File: config.mk
export PLATFORM = asap7
export DESIGN_NAME = mem_access_unit
export DESIGN_NICKNAME = d
export VERILOG_FILES = /design/src/rtl/mem_access_unit.sv
export SDC_FILE = /design/constraint.sdc
export NUM_CORES = 1
export LEC_CHECK = 0
export ABC_AREA = 1
export ABC_CLOCK_PERIOD_IN_PS = 730
export BUFFER_PORTS_ARGS = -buffer_cell BUFx2_ASAP7_75t_R
export CAP_MARGIN = 10
export CORE_MARGIN = 1.5
export CORE_UTILIZATION = 54
export CORNER = WC
export CTS_CLUSTER_DIAMETER = 50
export DETAILED_ROUTE_END_ITERATION = 7
export PLACE_DENSITY_LB_ADDON = 0.1
export SLEW_MARGIN = 20
export SYNTH_ARGS = -nofsm -noshare
export SYNTH_HDL_FRONTEND = slang
export SYNTH_SLANG_ARGS = --single-unit
File: constraint.sdc
# times in ps, capacitances in fF
create_clock -name clk -period 730 [get_ports clk]
set_input_delay 146 -clock clk [delete_from_list [all_inputs] [get_ports clk]]
set_output_delay 146 -clock clk [all_outputs]
set_load 10 [all_outputs]
File: src/rtl/mem_access_unit.sv
// Memory access unit: control-FSM requests to an Avalon-MM master port.
// Optional macro MEM_ALIGN_CHECK_EN traps misaligned word accesses.
module mem_access_unit #(
   parameter int WAIT_LIMIT = 255
) (
   input  logic        clk,
   input  logic        reset,
   input  logic        req_valid,
   input  logic [1:0]  req_kind,
   input  logic [31:0] req_addr,
   input  logic [31:0] req_wdata,
   output logic        req_ready,
   output logic        done,
   output logic [31:0] instr,
   output logic [31:0] mdr,
   output logic        bus_error,
   output logic [31:0] avm_address,
   output logic        avm_read,
   output logic        avm_write,
   output logic [31:0] avm_writedata,
   output logic [3:0]  avm_byteenable,
   input  logic [31:0] avm_readdata,
   input  logic        avm_waitrequest
);

   localparam int CW = (WAIT_LIMIT > 1) ? $clog2(WAIT_LIMIT + 1) : 1;
   localparam logic [CW-1:0] LIMIT = CW'(WAIT_LIMIT);

   localparam logic [1:0] K_FETCH = 2'b00;
   localparam logic [1:0] K_LW    = 2'b01;
   localparam logic [1:0] K_LB    = 2'b10;
   localparam logic [1:0] K_SW    = 2'b11;

   typedef enum logic [1:0] {
      IDLE,
      READ,
      WRITE,
      ERROR
   } state_e;

   state_e        state_q, state_d;
   logic [31:0]   addr_q, addr_d;
   logic [31:0]   wdata_q, wdata_d;
   logic [1:0]    kind_q, kind_d;
   logic [1:0]    off_q, off_d;
   logic          read_q, read_d;
   logic          write_q, write_d;
   logic          done_q, done_d;
   logic          err_q, err_d;
   logic [31:0]   instr_q, instr_d;
   logic [31:0]   mdr_q, mdr_d;
   logic [CW-1:0] cnt_q, cnt_d;
   logic [CW-1:0] cnt_inc;
   logic [7:0]    lb_byte;
   logic [31:0]   lb_ext;
   logic          misaligned;

`ifdef MEM_ALIGN_CHECK_EN
   assign misaligned = (req_kind != K_LB) && (req_addr[1:0] != 2'b00);
`else
   assign misaligned = 1'b0;
`endif

   assign cnt_inc = cnt_q + CW'(1);

   // Select the addressed byte (little-endian) and sign-extend it
   always_comb begin
      lb_byte = avm_readdata[7:0];
      unique case (off_q)
         2'd0: lb_byte = avm_readdata[7:0];
         2'd1: lb_byte = avm_readdata[15:8];
         2'd2: lb_byte = avm_readdata[23:16];
         2'd3: lb_byte = avm_readdata[31:24];
      endcase
      lb_ext = {{24{lb_byte[7]}}, lb_byte};
   end

   // Next-state and registered-output logic
   always_comb begin
      state_d = state_q;
      addr_d  = addr_q;
      wdata_d = wdata_q;
      kind_d  = kind_q;
      off_d   = off_q;
      read_d  = read_q;
      write_d = write_q;
      done_d  = 1'b0;
      err_d   = err_q;
      instr_d = instr_q;
      mdr_d   = mdr_q;
      cnt_d   = cnt_q;
      unique case (state_q)
         IDLE: begin
            if (req_valid) begin
               if (misaligned) begin
                  state_d = ERROR;
                  err_d   = 1'b1;
               end else begin
                  addr_d  = {req_addr[31:2], 2'b00};
                  off_d   = req_addr[1:0];
                  kind_d  = req_kind;
                  wdata_d = req_wdata;
                  cnt_d   = '0;
                  if (req_kind == K_SW) begin
                     state_d = WRITE;
                     write_d = 1'b1;
                  end else begin
                     state_d = READ;
                     read_d  = 1'b1;
                  end
               end
            end
         end
         READ, WRITE: begin
            if (!avm_waitrequest) begin
               read_d  = 1'b0;
               write_d = 1'b0;
               done_d  = 1'b1;
               cnt_d   = '0;
               state_d = IDLE;
               if (state_q == READ) begin
                  case (kind_q)
                     K_FETCH: instr_d = avm_readdata;
                     K_LW:    mdr_d   = avm_readdata;
                     K_LB:    mdr_d   = lb_ext;
                     default: ;
                  endcase
               end
            end else if (WAIT_LIMIT > 0) begin
               if (cnt_inc == LIMIT) begin
                  read_d  = 1'b0;
                  write_d = 1'b0;
                  err_d   = 1'b1;
                  state_d = ERROR;
               end else begin
                  cnt_d = cnt_inc;
               end
            end
         end
         ERROR: begin
            read_d  = 1'b0;
            write_d = 1'b0;
            err_d   = 1'b1;
         end
      endcase
   end

   // State and datapath registers with synchronous reset
   always_ff @(posedge clk) begin
      if (reset) begin
         state_q <= IDLE;
         addr_q  <= '0;
         wdata_q <= '0;
         kind_q  <= '0;
         off_q   <= '0;
         read_q  <= 1'b0;
         write_q <= 1'b0;
         done_q  <= 1'b0;
         err_q   <= 1'b0;
         instr_q <= '0;
         mdr_q   <= '0;
         cnt_q   <= '0;
      end else begin
         state_q <= state_d;
         addr_q  <= addr_d;
         wdata_q <= wdata_d;
         kind_q  <= kind_d;
         off_q   <= off_d;
         read_q  <= read_d;
         write_q <= write_d;
         done_q  <= done_d;
         err_q   <= err_d;
         instr_q <= instr_d;
         mdr_q   <= mdr_d;
         cnt_q   <= cnt_d;
      end
   end

   assign req_ready      = (state_q == IDLE);
   assign done           = done_q;
   assign instr          = instr_q;
   assign mdr            = mdr_q;
   assign bus_error      = err_q;
   assign avm_address    = addr_q;
   assign avm_read       = read_q;
   assign avm_write      = write_q;
   assign avm_writedata  = wdata_q;
   assign avm_byteenable = 4'b1111;

endmodule

==> results of run 1 <==
state kept, by name, indices dropped and copies added (netlist names):
name           flops
bus_error          1
done               1
avm_read           1
avm_write          1
state_q            2
cnt_q              8
avm_writedata     32
mdr               32
kind_q             2
instr             32
avm_address       30
off_q              2
worst paths after layout:
| check | start | endpoint | cells past startpoint |
|---|---|---|---|
| setup / recovery | state_q[0] | req_ready | 3 |
| hold / removal | reset | cnt_q[5] | 2 |
| hold reg to reg | bus_error | bus_error | 1 |
| setup reg to reg | state_q[0] | cnt_q[1] | 6 |
cell type report:
type                       count  area share (%)
clock buffer                  25            5.14
clock inverter                 7           0.795
inverter                     186            6.83
tap                          100            2.41
tie                            6           0.217
timing repair buffer         245            15.2
sequential                   144            34.7
multi-input combinational    381            34.7
routing by layer:
metal	share of wire [%]	vias to the layer above
M4	11	170
M2	37	3838
M5	8.5	0
M6	0	0
M3	43	503
M7	0	-
M1	-	2972
power by group through the flow:
stage	registers, W	logic [W]	clock network (W)
floorplan	0.000250	0.000251	0
global placement	0.000252	0.000277	0
CTS	0.000245	0.000278	0.000230
finish	0.000245	0.000277	0.000228
global route	0.000247	0.000287	0.000237
detailed placement	0.000252	0.000277	0
kinds of logic after synthesis:
group                  count (synthesis)
XOR/XNOR                               2
AO/OA/AOI/OAI                        228
AND/OR/NAND/NOR                      151
buffers and inverters                345
other                                  2
flip-flops                           144
synthesized netlist by cell type (all sizes together):
| master | count | area (µm²) |
|---|---|---|
| AOI21 | 15 | 1.75 |
| OA211 | 98 | 11.4 |
| NAND2 | 44 | 3.97 |
| AO21 | 40 | 3.51 |
| AOI221 | 25 | 5.10 |
| OA21 | 23 | 2.35 |
| BUF | 159 | 11.8 |
| XNOR2 | 1 | 0.160 |
| OAI21 | 12 | 1.40 |
| OR3 | 67 | 5.86 |
| AND3 | 8 | 0.700 |
| OA22 | 7 | 1.02 |
| DFFHQN | 144 | 42.0 |
| XOR2 | 1 | 0.160 |
| OR4 | 4 | 0.408 |
| AO22 | 8 | 1.05 |
| AND2 | 4 | 0.350 |
| NAND3 | 4 | 0.642 |
| TIEHI | 1 | 0.0437 |
| NOR3 | 2 | 0.321 |
| TIELO | 1 | 0.0437 |
| NOR2 | 18 | 1.87 |
| INV | 186 | 8.22 |
per-stage QoR:
stage          hold WS, ps  setup slack, ps  cells  area [µm²]  utilization (%)
5_1_grt               68.1             94.2   1094         121             64.9
2_1_floorplan         76.2              301    876         104                -
6_report              73.1              119   1094         121             64.9
3_5_place_dp          78.9              207   1060         113             60.7
3_3_place_gp          79.9              212   1060         113             60.7
4_1_cts               71.1              113   1092         121             64.6
worst register-to-register path, stage by stage, from the launching register on:
cell	delay [ps]
DFFHQNx1	98
NAND2x1	104
NOR2x1	50
BUFx2	74
AOI21x1	94
NAND2x1	33
AOI21x1	22
==> flow_summary.ini, run 1 <==
[outcome]
outcome = completed

[synthesis]
synth_comb_area_leader = compound AO/OA/AOI/OAI gates
synthSimpleGateAreaFrac_pct = 13.6
synth.cell_area_um2 = 104
postSynthAreaPerCell_um2 = 0.119
synthXorXnorAreaFrac_pct = 0.308
syn_inst = 872
seq_area_frac_synth_pct = 40.3
synth-compound-area-share_pct = 26.5
synth_warnings = 1
ys_seq_elements = 144
synth_cell_types = 29
synthAdderAreaFrac_pct = 0

[grt]
overflow = 0
grt_pass1_wl_um = 3630
busiest_layer = M2
use_m4_pct = 4.04
grt_pass1_vias = 7013
grt_use_total_pct = 9.96
gr-usage-m3_pct = 18.0
grt_max_degree = 69
use_m2_pct = 22.0

[final_layout]
area_growth_pct = 16.3
num-fill-cells = 1076
insertedDiodeCount = 0
multi_input_area_um2 = 42.0
regArea_um2 = 42.0
final_common_cell = BUFx2
drive_above_1_share_pct = 43.0
nets = 1083
mostFrequentLayoutCells = BUFx2, INVx1, DFFHQNx1, OA211x2, OR3x1

[timing]
fmax_mhz = 1640
relSlewSlack_pct = 26.0
hold_viol = 0
finalSetupTns_ps = 0
rsz0062_at_grt = no
period_share_pct = 83.7
period_minus_slack_ps = 611
setup_viol = 0
fin_skew_ps = 8.26
worst_pin_slew_ps = 237
report.final.slew_viol_count = 0

[run]
maxCapViolations = 0

[placement]
port_buffers = 232
place_congestion = 0.553
hpwl_um = 1760

[drt]
post_drt_wl_per_cell_um = 2.18
finalWirelength_um = 2380
drc = 0
drtPass1Iterations = 5
drt_iter0_markers = 197
m3_length_um = 1030
wl_m4_um = 266
vias = 7483
routed_via_density = 6.84
ant_nets = 0
m2Wirelength_um = 877

[pwr]
ir_worst_vdd_uv = 1920
power.density_mw_per_mm2 = 6200
switching_share_pct = 37.6
seqPwrFrac_pct = 32.7
internal-power_w = 0.000467
power.total_w = 0.000750
cellLeakagePower_nw = 1540
p_switching_w = 0.000282
comb_power_share_pct = 36.9
power.share.clock_pct = 30.4

[clock_network]
clkLatencyLatePin_ps = 123
post_cts_resized = 0
clk_pin_slew_ps = 24
cts-buffers-inserted = 17
clock_sinks = 144
cts_max_path_buffers = 2
hold_buffers = 0
cts_tree = done
cts-htree-levels = 4
cts_root_buf = BUFx4
cts_setup_buffers = 0

[floorplanning]
core_area_um2 = 187
die_w_um = 16.9
die_area_um2 = 285
num_rows = 50
die_y_um = 16.9
initial_utilization_pct = 55.8
io_pins = 239

[setup_path]
cp_data_arrival_time_ps = 465
cp-start-kind = flop
cp_num_buf_inv = 2
end_kind = output pin
worst_path_max_delay_cell = NAND2x1
crit_family = buffers and inverters
r2r_slack_ps = 224
worstPathMaxFanout = 15
path_class = reg -> out
max_stage_delay_ps = 104
cp.required_ps = 584
path_cells = NAND2x1, INVx1, BUFx2

[hold_path]
min_path_type = in -> reg
Power figures use the tool's default switching activity.
==> inputs of run 2 (changes only) <==
--- a/config.mk
+++ b/config.mk
@@ -6,11 +6,11 @@
 export NUM_CORES = 1
 export LEC_CHECK = 0
 export ABC_AREA = 1
-export ABC_CLOCK_PERIOD_IN_PS = 730
+export ABC_CLOCK_PERIOD_IN_PS = 540
 export BUFFER_PORTS_ARGS = -buffer_cell BUFx2_ASAP7_75t_R
 export CAP_MARGIN = 10
 export CORE_MARGIN = 1.5
-export CORE_UTILIZATION = 54
+export CORE_UTILIZATION = 48
 export CORNER = WC
 export CTS_CLUSTER_DIAMETER = 50
 export DETAILED_ROUTE_END_ITERATION = 7
==> constraint.sdc (replaced) <==
# times in ps, capacitances in fF
create_clock -name clk -period 540 [get_ports clk]
set_input_delay 108 -clock clk [delete_from_list [all_inputs] [get_ports clk]]
set_output_delay 108 -clock clk [all_outputs]
set_load 10 [all_outputs]
==> flow_summary.ini, run 2 (synthesis gave the netlist of run 1 again) <==
[outcome]
outcome = completed

[setup_path]
cp_data_arrival_time_ps = 394
end_kind = output pin
r2r_end = cnt_q[5]
cp.required_ps = 432
critPathLaunch = state_q[0]
reg2reg_from = cnt_q[0]
worstPathMaxFanout = 5
r2r_slack_ps = 71
crit_path_end = req_ready
cp-start-kind = flop
path_class = reg -> out
reg2reg_depth = 8

[clock_network]
cts_setup_buffers = 0
cts_max_path_buffers = 2
cts_root_buf = BUFx4
hold_buffers = 0
cts_tree = done
cts-htree-levels = 4
clk_pin_slew_ps = 24
cts-buffers-inserted = 17
clkLatencyLatePin_ps = 123
post_cts_resized = 0
clock_sinks = 144

[grt]
grt_max_degree = 69
overflow = 0
grt_pass1_vias = 6964
grt_use_total_pct = 9.25
grt_pass1_wl_um = 3750

[final_layout]
insertedDiodeCount = 0
final_common_cell = BUFx2
nets = 1085
drive_above_1_share_pct = 43.1
mostFrequentLayoutCells = BUFx2, INVx1, DFFHQNx1, OA211x2, OR3x1
num-fill-cells = 1222
fin_cells = 1104
design_area_um2 = 120
area_growth_pct = 15.0

[timing]
period_share_pct = 92.9
hold_viol = 0
period_minus_slack_ps = 502
rsz0062_at_grt = no
fin_skew_ps = 8.10
setup_viol = 0
worst_pin_slew_ps = 233
finalSetupTns_ps = 0
fmax_mhz = 1990
whs_ps = 37.0
relSlewSlack_pct = 27.3
report.final.slew_viol_count = 0

[drt]
drtPass1Iterations = 4
ant_nets = 0
routed_via_density = 6.86
drc = 0
vias = 7572
finalWirelength_um = 2450
post_drt_wl_per_cell_um = 2.22
drt_iter0_markers = 137

[pwr]
power.density_mw_per_mm2 = 8100
ir_worst_vdd_uv = 2450
power.total_w = 0.000970
cellLeakagePower_nw = 1500

[floorplanning]
die_area_um2 = 314
core_area_um2 = 214
die_y_um = 17.7
initial_utilization_pct = 48.6
die_w_um = 17.7
num_rows = 54
io_pins = 239

[placement]
place_congestion = 0.538
post-place-cells = 1072
dpl_cell_area_um2 = 114
hpwl_um = 1810
port_buffers = 232

[hold_path]
min_path_type = in -> reg

[run]
maxCapViolations = 0
-- run 2: per-layer routing --
metal / track usage, % / routed length [µm] / share of wire (%) / up-vias
M6: 0 / 0 / 0 / 0
M2: 20.3 / 948 / 39 / 3962
M3: 17.2 / 1110 / 45 / 459
M5: 4.68 / 173 / 7.1 / 0
M7: 0 / 0 / 0 / -
M1: - / - / - / 2976
M4: 3.47 / 212 / 8.7 / 175
-- run 2: worst min-delay path by stage --
stage                    start   endpoint  depth (start not counted)
2_1_floorplan        bus_error  bus_error                          1
3_3_place_gp         bus_error  bus_error                          1
3_5_place_dp         bus_error  bus_error                          1
4_1_cts        avm_waitrequest       done                          3
5_1_grt                  reset   cnt_q[6]                          2
6_report                 reset   cnt_q[6]                          2
-- run 2: power breakdown --
group          switching (W)  internal, W  leakage [nW]
sequential         0.0000145     0.000316           386
combinational       0.000260     0.000114           999
clock               0.000103     0.000161           118
-- run 2: through the flow --
stage / utilization (%) / setup WS, ps
after floorplan: - / 113
after global placement: 53.2 / 62.2
after detailed placement: 53.2 / 57.4
after CTS: 55.9 / 33.4
after global routing: 55.9 / 16.9
final: 55.9 / 38.1
-- run 2: area by class of cell --
class                   count  area [µm²]  share of cell area (%)
repair buffers            247        18.2                    15.2
inverters                 186        8.27                    6.91
tie cells                   6       0.262                   0.219
clock inverters             9       0.773                   0.646
flip-flops and latches    144        42.0                    35.1
well taps                 108        3.15                    2.63
multi-input cells         381        42.0                    35.1
clock buffers              23        5.03                    4.20
-- run 2: critical path: stages, from the launching register on --
cell and delay [ps]:
DFFHQNx1 98, NAND2x1 61, INVx1 45, BUFx2 66
==> inputs of run 3 (changes only) <==
--- a/config.mk
+++ b/config.mk
@@ -14,6 +14,7 @@
 export CORNER = WC
 export CTS_CLUSTER_DIAMETER = 50
 export DETAILED_ROUTE_END_ITERATION = 7
+export MAX_ROUTING_LAYER = M5
 export PLACE_DENSITY_LB_ADDON = 0.1
 export SLEW_MARGIN = 20
 export SYNTH_ARGS = -nofsm -noshare
==> constraint.sdc (replaced) <==
# times in ps, capacitances in fF
create_clock -name clk -period 540 [get_ports clk]
set_input_delay 54 -clock clk [delete_from_list [all_inputs] [get_ports clk]]
set_output_delay 54 -clock clk [all_outputs]
set_load 10 [all_outputs]
==> flow_summary.ini, run 3 (synthesis gave the netlist of run 1 again) <==
[timing]
relSlewSlack_pct = 25.4
worst_pin_slew_ps = 239
period_minus_slack_ps = 497
finalSetupTns_ps = 0
fmax_mhz = 2010
setup_viol = 0
period_share_pct = 92.1
fin_skew_ps = 8.68
report.final.slew_viol_count = 0
rsz0062_at_grt = no
hold_viol = 0
whs_ps = 3.36

[pwr]
p_switching_w = 0.000386
internal-power_w = 0.000629
ir_worst_vdd_uv = 2920
power.share.clock_pct = 29.5
comb_power_share_pct = 38.0
power.density_mw_per_mm2 = 7990
cellLeakagePower_nw = 1610
switching_share_pct = 37.9
seqPwrFrac_pct = 32.5

[clock_network]
cts_root_buf = BUFx4
clkLatencyLatePin_ps = 124
clk_pin_slew_ps = 24
cts-htree-levels = 4
clock_sinks = 144
cts-buffers-inserted = 17
cts_tree = done
cts_max_path_buffers = 2

[final_layout]
regArea_um2 = 42.0
insertedDiodeCount = 0
multi_input_area_um2 = 42.0
num-fill-cells = 1193
design_area_um2 = 127
drive_above_1_share_pct = 47.2
mostFrequentLayoutCells = BUFx2, INVx1, DFFHQNx1, OA211x2, OR3x1
nets = 1162
area_growth_pct = 22.3
final_common_cell = BUFx2
fin_cells = 1181

[floorplanning]
die_y_um = 17.7
num_rows = 54
die_area_um2 = 314
die_w_um = 17.7
core_area_um2 = 214
initial_utilization_pct = 48.6
io_pins = 239

[hold_path]
min_delay_path_depth = 4
min_path_type = in -> reg

[setup_path]
crit_family = buffers and inverters
worst_path_max_delay_cell = DFFHQNx1
cp.required_ps = 486
cp-start-kind = flop
end_kind = output pin
max_stage_delay_ps = 95
path_cells = NAND2x1, BUFx12, INVx1, BUFx2
path_class = reg -> out
cp_data_arrival_time_ps = 443
reg2reg_depth = 8
worstPathMaxFanout = 34
cp_num_buf_inv = 3
path_depth = 4

[drt]
finalWirelength_um = 2500
drtPass1Iterations = 4
drt_iter0_markers = 141
post_drt_wl_per_cell_um = 2.12
vias = 7849
ant_nets = 0
routed_via_density = 6.65
drc = 0

[grt]
overflow = 0
use_m4_pct = 3.31
busiest_layer = M2
grt_use_total_pct = 12.0
use_m2_pct = 20.9
grt_pass1_wl_um = 3740
grt_max_degree = 69
gr-usage-m3_pct = 16.7
grt_pass1_vias = 7045

[placement]
hpwl_um = 1790
port_buffers = 232
place_congestion = 0.585
dpl_cell_area_um2 = 114
post-place-cells = 1069

[outcome]
outcome = completed

[run]
maxCapViolations = 0
[run 3: repair_timing]
action / 4_1_cts / 5_1_grt
setup buffers: 0 / 0
endpoints found under the setup margin: 1 / 1
hold buffers: 18 / 59
resized for setup: 1 / 2
endpoints found under the hold margin: 18 / 59
gates cloned: 0 / 1
[run 3: routing by layer]
metal	share of wire, %	wire length (µm)	up-vias
M6	0	0	0
M4	8.6	216	172
M7	0	0	-
M3	45	1130	472
M2	40	998	4075
M5	6.2	155	0
M1	-	-	3130
[run 3: tightest hold or removal path, delay by kind of cell]
family / cells / cell delay [ps]
buffers and inverters: 2 / 46
AOI/OAI and AO/OA: 2 / 46
[run 3: path summary, 6_finish.rpt]
path	startpoint	end	slack (ps)
max reg2reg	cnt_q[0]	cnt_q[1]	73
min reg2reg	bus_error	bus_error	80
min	avm_readdata[15]	mdr[15]	3
max	state_q[0]	req_ready	43
[run 3: through the flow]
stage                     power, W  setup slack, ps  utilization [%]
final                      0.00102             42.6             59.4
after global routing       0.00104             21.4             59.4
after detailed placement  0.000715             81.7             53.1
after CTS                  0.00101             1.44             57.1
after global placement    0.000716             84.2             53.1
after floorplan           0.000677              113                -
[run 3: area by class of cell]
cell class	count	share of cell area, %
multi-input cells	381	33.0
flip-flops and latches	144	33.0
repair buffers	324	19.0
inverters	186	6.49
clock buffers	25	4.67
well taps	108	2.47
clock inverters	7	1.09
tie cells	6	0.206
[run 3: power by group through the flow]
stage / clock network [W] / logic (W) / registers (W)
floorplan: 0 / 0.000339 / 0.000337
global placement: 0 / 0.000377 / 0.000339
detailed placement: 0 / 0.000376 / 0.000339
CTS: 0.000303 / 0.000379 / 0.000331
global route: 0.000311 / 0.000401 / 0.000332
finish: 0.000300 / 0.000386 / 0.000331
